`config.mk`:
```
export PLATFORM = ihp-sg13g2
export DESIGN_NAME = fetch_pc_unit
export DESIGN_NICKNAME = d
export VERILOG_FILES = /design/src/rtl/fetch_pc_unit.sv
export SDC_FILE = /design/constraint.sdc
export NUM_CORES = 1
export LEC_CHECK = 0
export BUFFER_PORTS_ARGS = -buffer_cell sg13g2_buf_2
export CAP_MARGIN = 15
export CORE_MARGIN = 20
export CORE_UTILIZATION = 58
export CTS_CLUSTER_SIZE = 6
export DETAILED_ROUTE_END_ITERATION = 10
export HOLD_SLACK_MARGIN = 0.03
export MAX_ROUTING_LAYER = Metal4
export PLACE_DENSITY = 0.87
export SETUP_SLACK_MARGIN = 0.05
export SYNTH_ARGS = -nofsm -noshare
export SYNTH_HDL_FRONTEND = slang
export SYNTH_SLANG_ARGS = --single-unit
```
`constraint.sdc`:
```
create_clock -name Clock -period 2 [get_ports Clock]
set_clock_uncertainty 0.05 [all_clocks]
set_input_delay 0.4 -clock Clock [delete_from_list [all_inputs] [get_ports Clock]]
set_output_delay 0.4 -clock Clock [all_outputs]
set_load 0.03 [all_outputs]
```
`src/rtl/fetch_pc_unit.sv`:
```
// Program counter and instruction-fetch stage feeding the CPU controller.
// Optional speculative next-word prefetch is enabled by defining FETCH_PREFETCH_EN.
module fetch_pc_unit #(
  parameter logic [15:0] RESET_VECTOR = 16'h0000,
  parameter int unsigned WAIT_LIMIT   = 8,
  parameter logic [15:0] NOP_WORD     = 16'hF000
) (
  input  logic        Clock,
  input  logic        Reset,
  input  logic        IRWrite,
  input  logic        PCIncrement,
  input  logic [7:0]  PCImmediate,
  input  logic        PCWrite,
  input  logic [15:0] PCTarget,
  input  logic [15:0] MemData,
  input  logic        MemReady,
  output logic        MemReq,
  output logic [15:0] MemAddr,
  output logic [15:0] PC,
  output logic [15:0] INS,
  output logic        InsValid,
  output logic        FetchBusy,
  output logic        FetchErr
);

  localparam int unsigned AW = 16;
  localparam int unsigned IW = 8;
  localparam int unsigned CW = 8;

  typedef enum logic [1:0] {S_IDLE, S_REQ, S_DONE} state_t;

  state_t        state;
  logic [CW-1:0] cnt;
  logic          pend_valid;
  logic          pend_write;
  logic [AW-1:0] pend_target;
  logic [IW-1:0] pend_imm;
  logic          upd_req;
  logic          wait_expired;
  logic [AW-1:0] pc_next;

`ifdef FETCH_PREFETCH_EN
  logic          spec_busy;
  logic          spec_kill;
  logic          ir_pend;
  logic          pf_valid;
  logic [AW-1:0] pf_addr;
  logic [AW-1:0] pf_data;
  logic          inv;
  assign inv = PCWrite | (PCIncrement & (PCImmediate != IW'(1)));
`endif

  assign upd_req      = PCWrite | PCIncrement;
  assign wait_expired = (cnt == CW'(WAIT_LIMIT - 1));

  function automatic logic [AW-1:0] pc_apply(input logic [AW-1:0] base, input logic wr,
                                             input logic [AW-1:0] tgt, input logic [IW-1:0] imm);
    return wr ? tgt : base + {{(AW-IW){imm[IW-1]}}, imm};
  endfunction

  // PC after this edge: immediate when idle, deferred (pending or newest) on return to idle
  always_comb begin
    pc_next = PC;
    case (state)
      S_IDLE: if (upd_req) pc_next = pc_apply(PC, PCWrite, PCTarget, PCImmediate);
      S_DONE: begin
        if (upd_req)         pc_next = pc_apply(PC, PCWrite, PCTarget, PCImmediate);
        else if (pend_valid) pc_next = pc_apply(PC, pend_write, pend_target, pend_imm);
      end
      default: ;
    endcase
  end

  always_ff @(posedge Clock) begin
    if (Reset) begin
      state       <= S_IDLE;
      cnt         <= '0;
      PC          <= RESET_VECTOR;
      INS         <= NOP_WORD;
      MemReq      <= 1'b0;
      MemAddr     <= '0;
      InsValid    <= 1'b0;
      FetchBusy   <= 1'b0;
      FetchErr    <= 1'b0;
      pend_valid  <= 1'b0;
      pend_write  <= 1'b0;
      pend_target <= '0;
      pend_imm    <= '0;
`ifdef FETCH_PREFETCH_EN
      spec_busy   <= 1'b0;
      spec_kill   <= 1'b0;
      ir_pend     <= 1'b0;
      pf_valid    <= 1'b0;
      pf_addr     <= '0;
      pf_data     <= '0;
`endif
    end else begin
      PC       <= pc_next;
      InsValid <= 1'b0;
`ifdef FETCH_PREFETCH_EN
      if (inv) pf_valid <= 1'b0;
`endif
      case (state)
        S_IDLE: begin
`ifdef FETCH_PREFETCH_EN
          if (spec_busy) begin
            // Background fetch of the likely next word; a demand IRWrite waits for it
            if (IRWrite) ir_pend <= 1'b1;
            if (inv) spec_kill <= 1'b1;
            cnt <= cnt + CW'(1);
            if (MemReady || wait_expired) begin
              MemReq    <= 1'b0;
              spec_busy <= 1'b0;
              if (MemReady && !spec_kill && !inv) begin
                pf_valid <= 1'b1;
                pf_addr  <= MemAddr;
                pf_data  <= MemData;
              end
            end
          end else if (IRWrite || ir_pend) begin
            ir_pend  <= 1'b0;
            pf_valid <= 1'b0;
            if (pf_valid && pf_addr == PC) begin
              INS       <= pf_data;
              InsValid  <= 1'b1;
              FetchBusy <= 1'b1;
              state     <= S_DONE;
            end else begin
              MemAddr   <= PC;
              MemReq    <= 1'b1;
              cnt       <= '0;
              FetchBusy <= 1'b1;
              state     <= S_REQ;
            end
          end
`else
          if (IRWrite) begin
            MemAddr   <= PC;
            MemReq    <= 1'b1;
            cnt       <= '0;
            FetchBusy <= 1'b1;
            state     <= S_REQ;
          end
`endif
        end
        S_REQ: begin
          if (upd_req) begin
            pend_valid  <= 1'b1;
            pend_write  <= PCWrite;
            pend_target <= PCTarget;
            pend_imm    <= PCImmediate;
          end
          cnt <= cnt + CW'(1);
          if (MemReady) begin
            INS      <= MemData;
            MemReq   <= 1'b0;
            InsValid <= 1'b1;
            state    <= S_DONE;
          end else if (wait_expired) begin
            INS      <= NOP_WORD;
            FetchErr <= 1'b1;
            MemReq   <= 1'b0;
            InsValid <= 1'b1;
            state    <= S_DONE;
          end
        end
        S_DONE: begin
          state      <= S_IDLE;
          FetchBusy  <= 1'b0;
          pend_valid <= 1'b0;
`ifdef FETCH_PREFETCH_EN
          spec_busy  <= 1'b1;
          spec_kill  <= 1'b0;
          pf_valid   <= 1'b0;
          MemReq     <= 1'b1;
          MemAddr    <= pc_next + AW'(1);
          cnt        <= '0;
`endif
        end
        default: state <= S_IDLE;
      endcase
    end
  end

endmodule

```
==> flow_metrics.env <==
export IMPL_pre_cts_ws_ps=50.61
export IMPL_arrival_ps=2010
export IMPL_slew_headroom=0.8245
export IMPL_die_x_um=175.5
export IMPL_grt_pass1_wl_um=37640
export IMPL_dp_cells=950
export IMPL_power_w=0.004367
export IMPL_yosysWarnings=1
export IMPL_worstMarginPinSlew_ps=440.2
export IMPL_drv_slew=0
export IMPL_track_usage=0.1456
export IMPL_finalSetupTns_ps=0
export IMPL_power_frac_comb=0.167
export IMPL_final_nets=1031
export IMPL_p_sw_w=0.0009913
export IMPL_wirelength_um=23720
export IMPL_cts_tree="done"
export IMPL_worst_slack_ps=142.3
export IMPL_grt_pass1_vias=5933
export IMPL_drive_above_1_share=0.1372
export IMPL_critPathLaunchType="register"
export IMPL_synth_yosys_seq_area_share=0.4052
export IMPL_dp_hpwl_um=18610
export IMPL_ys_ff_latch=88
export IMPL_cts_buffers=17
export IMPL_cp_max_fo=7
export IMPL_final_period_utilization=0.9288
export IMPL_end_kind="register"
export IMPL_period_needed_ps=1858
export IMPL_mostFrequentLayoutCell="nand2_1"
export IMPL_r2r_end="PC[9]"
export IMPL_nWellTaps=0
export IMPL_fillCellCount=929
export IMPL_clock_latency_ps=340
export IMPL_irDropWorstVdd_mv=8.954
export IMPL_hold_start="PCTarget[14]"
export IMPL_rows=35
export IMPL_cts_sinks=88
export IMPL_fanout_violations=1
export IMPL_holdPathStages=3
export IMPL_num_antenna_cells=0
export IMPL_syn_area_um2=10640
export IMPL_drtIter0Drc=403
export IMPL_crit_buf_inv=2
export IMPL_max_stage_delay_ps=280
export IMPL_core_um2=17840
export IMPL_first_pass_iters=5
export IMPL_ff2ff_setup_slack_ps=140
export IMPL_path_common_cell="a22oi_1"
export IMPL_swShare=0.2270
export IMPL_r2r_start="PC[2]"
export IMPL_cpMaxStageDelayCell="a221oi_1"
export IMPL_path_depth=10
export IMPL_via_per_inst=6.072
export IMPL_root_buffer="buf_4"
export IMPL_setup_violations=0
export IMPL_finalHoldViolations=0
export IMPL_areaGrowthSynthToFinish_pct=18.38
export IMPL_globalRouteOverflowTotal=0
export IMPL_cts_htree_levels=4
export IMPL_vias=6017
export IMPL_detail_route_antenna_nets=0
export IMPL_wire_per_inst_um=23.94
export IMPL_reg2regPathDepth=10
export IMPL_synth_distinct_cells=39
export IMPL_start_util=0.5963
export IMPL_hold_end="pend_target[14]"
export IMPL_fin_cells=991
export IMPL_dieArea_um2=30780
export IMPL_hold_path_class="input pin to register"
export IMPL_status="finished with violations"
export IMPL_post_route_drc_count=0
export IMPL_grt_max_degree=17
export IMPL_required_ps=2150
export IMPL_crit_type="register to register"
export IMPL_die_h_um=175.5
export IMPL_violations="max-fanout violations"
export IMPL_gp_congestion=0.6852
export IMPL_syn_area_per_cell_um2=14.08
export IMPL_clockBufferDepth=2
export IMPL_timing_fmax_ghz=0.5383
export IMPL_seq_power_share=0.584
export IMPL_critPathTopFamily="compound AO/OA/AOI/OAI gates"
export IMPL_leakagePower_nw=378.1
export IMPL_syn_inst=756
export IMPL_path_cells="buf_2 -> nand2_1 -> a221oi_1 -> nor3_2 -> a22oi_1 -> nor3_2 -> buf_1 -> a22oi_1 -> mux2_1 -> a22oi_1"
export IMPL_mostFrequentLayoutCells="nand2_1, buf_2, buf_1, tiehi, dfrbpq_1"
export IMPL_clockPowerShare=0.249
export IMPL_io_buffers=97
export IMPL_grt_antenna_before_repair=0
export IMPL_rsz0062_at_grt="no"
export IMPL_ioPinCount=98
export IMPL_path_clk_slew_ps=40
export IMPL_power_internal_w=0.003375
export IMPL_powerDensity_nw_per_um2=346.7
export IMPL_maxCapViolCount=0
==> synthesized netlist by cell type (all sizes together) <==
library cell / instances / area share
a21o: 9 / 0.011
a21oi: 87 / 0.075
a221oi: 19 / 0.026
a22oi: 33 / 0.034
and2: 23 / 0.020
and3: 5 / 0.0060
and4: 4 / 0.0055
buf: 73 / 0.068
dfrbpq: 88 / 0.41
inv: 24 / 0.012
mux2: 11 / 0.019
nand2: 131 / 0.090
nand2b: 5 / 0.0048
nand3: 25 / 0.021
nand3b: 2 / 0.0024
nand4: 8 / 0.0082
nor2: 69 / 0.047
nor2b: 7 / 0.0060
nor3: 35 / 0.033
nor4: 7 / 0.0092
o21ai: 39 / 0.033
or2: 11 / 0.0095
or3: 5 / 0.0060
or4: 6 / 0.0082
tiehi: 1 / 0.00068
xnor2: 21 / 0.029
xor2: 8 / 0.011
==> power by group through the flow <==
stage | Combinational (W) | Sequential, W | Clock, W
detailed placement | 0.000701 | 0.00257 | 0
floorplan | 0.000470 | 0.00261 | 0
CTS | 0.000706 | 0.00255 | 0.00111
global route | 0.000801 | 0.00256 | 0.00117
finish | 0.000729 | 0.00255 | 0.00109
global placement | 0.000691 | 0.00257 | 0
==> tightest hold or removal path, cell delays in order <==
cell and delay, ps:
buf_2 60, nand2_1 30, a21oi_1 50
==> what timing repair did <==
item | in CTS | in global routing
setup buffers | 0 | 16
hold buffers | 0 | 0
setup endpoints to repair | 0 | 8
resized for setup | 0 | 4
==> flip-flops by register name, indices dropped and copies added (netlist names) <==
name and count:
INS 16, MemAddr 16, PC 16, pend_target 16, cnt 8, pend_imm 8
state 2, FetchBusy 1, FetchErr 1, InsValid 1, MemReq 1, pend_valid 1
pend_write 1
==> final cells by class <==
class                           count  area (µm²)  share of cell area
Multi-Input combinational cell    570        5467              0.4340
Clock inverter                      8       43.55            0.003457
Tie cell                           88       638.7             0.05070
Inverter                           24       132.5             0.01051
Sequential cell                    88        4313              0.3424
Timing Repair Buffer              196        1611              0.1279
Clock buffer                       17       391.9             0.03111
==> cell families after synthesis <==
| logic type | after synthesis | synth area share |
|---|---|---|
| simple gates | 343 | 0.2766 |
| compound gates | 187 | 0.1788 |
| buf+inv | 97 | 0.08049 |
| flops | 88 | 0.4052 |
| xor+xnor | 29 | 0.03956 |
| mux | 11 | 0.01876 |
| other cells | 1 | 0.0006821 |
==> metrics by stage <==
stage | util | cell area (µm²) | hold slack, ps
5_1_grt | 0.7059 | 12600 | 165.1
3_3_place_gp | 0.6744 | 12030 | 226.9
3_5_place_dp | 0.6744 | 12030 | 227.7
2_1_floorplan | - | 11270 | 225.5
4_1_cts | 0.6988 | 12470 | 178.1
6_report | 0.7059 | 12600 | 195.6
==> worst max path at each step <==
stage,startpoint,to,slack (ps)
6_report,PC[2],PC[9],140
5_1_grt,PC[2],PC[9],40
4_1_cts,PC[0],PC[14],130
3_5_place_dp,PCImmediate[0],PC[12],50
3_3_place_gp,PCImmediate[0],PC[12],100
2_1_floorplan,PC[0],PC[14],230
==> layer usage <==
metal   track usage  wire, µm  part of all wire  vias to the layer above
Metal5            -         0                 0                        -
Metal4     0.005446      1601             0.067                        0
Metal3       0.1599     10330              0.44                      281
Metal2       0.2670     11790              0.50                     2689
Metal1            -         -                 -                     3047
Power figures use the tool's default switching activity.
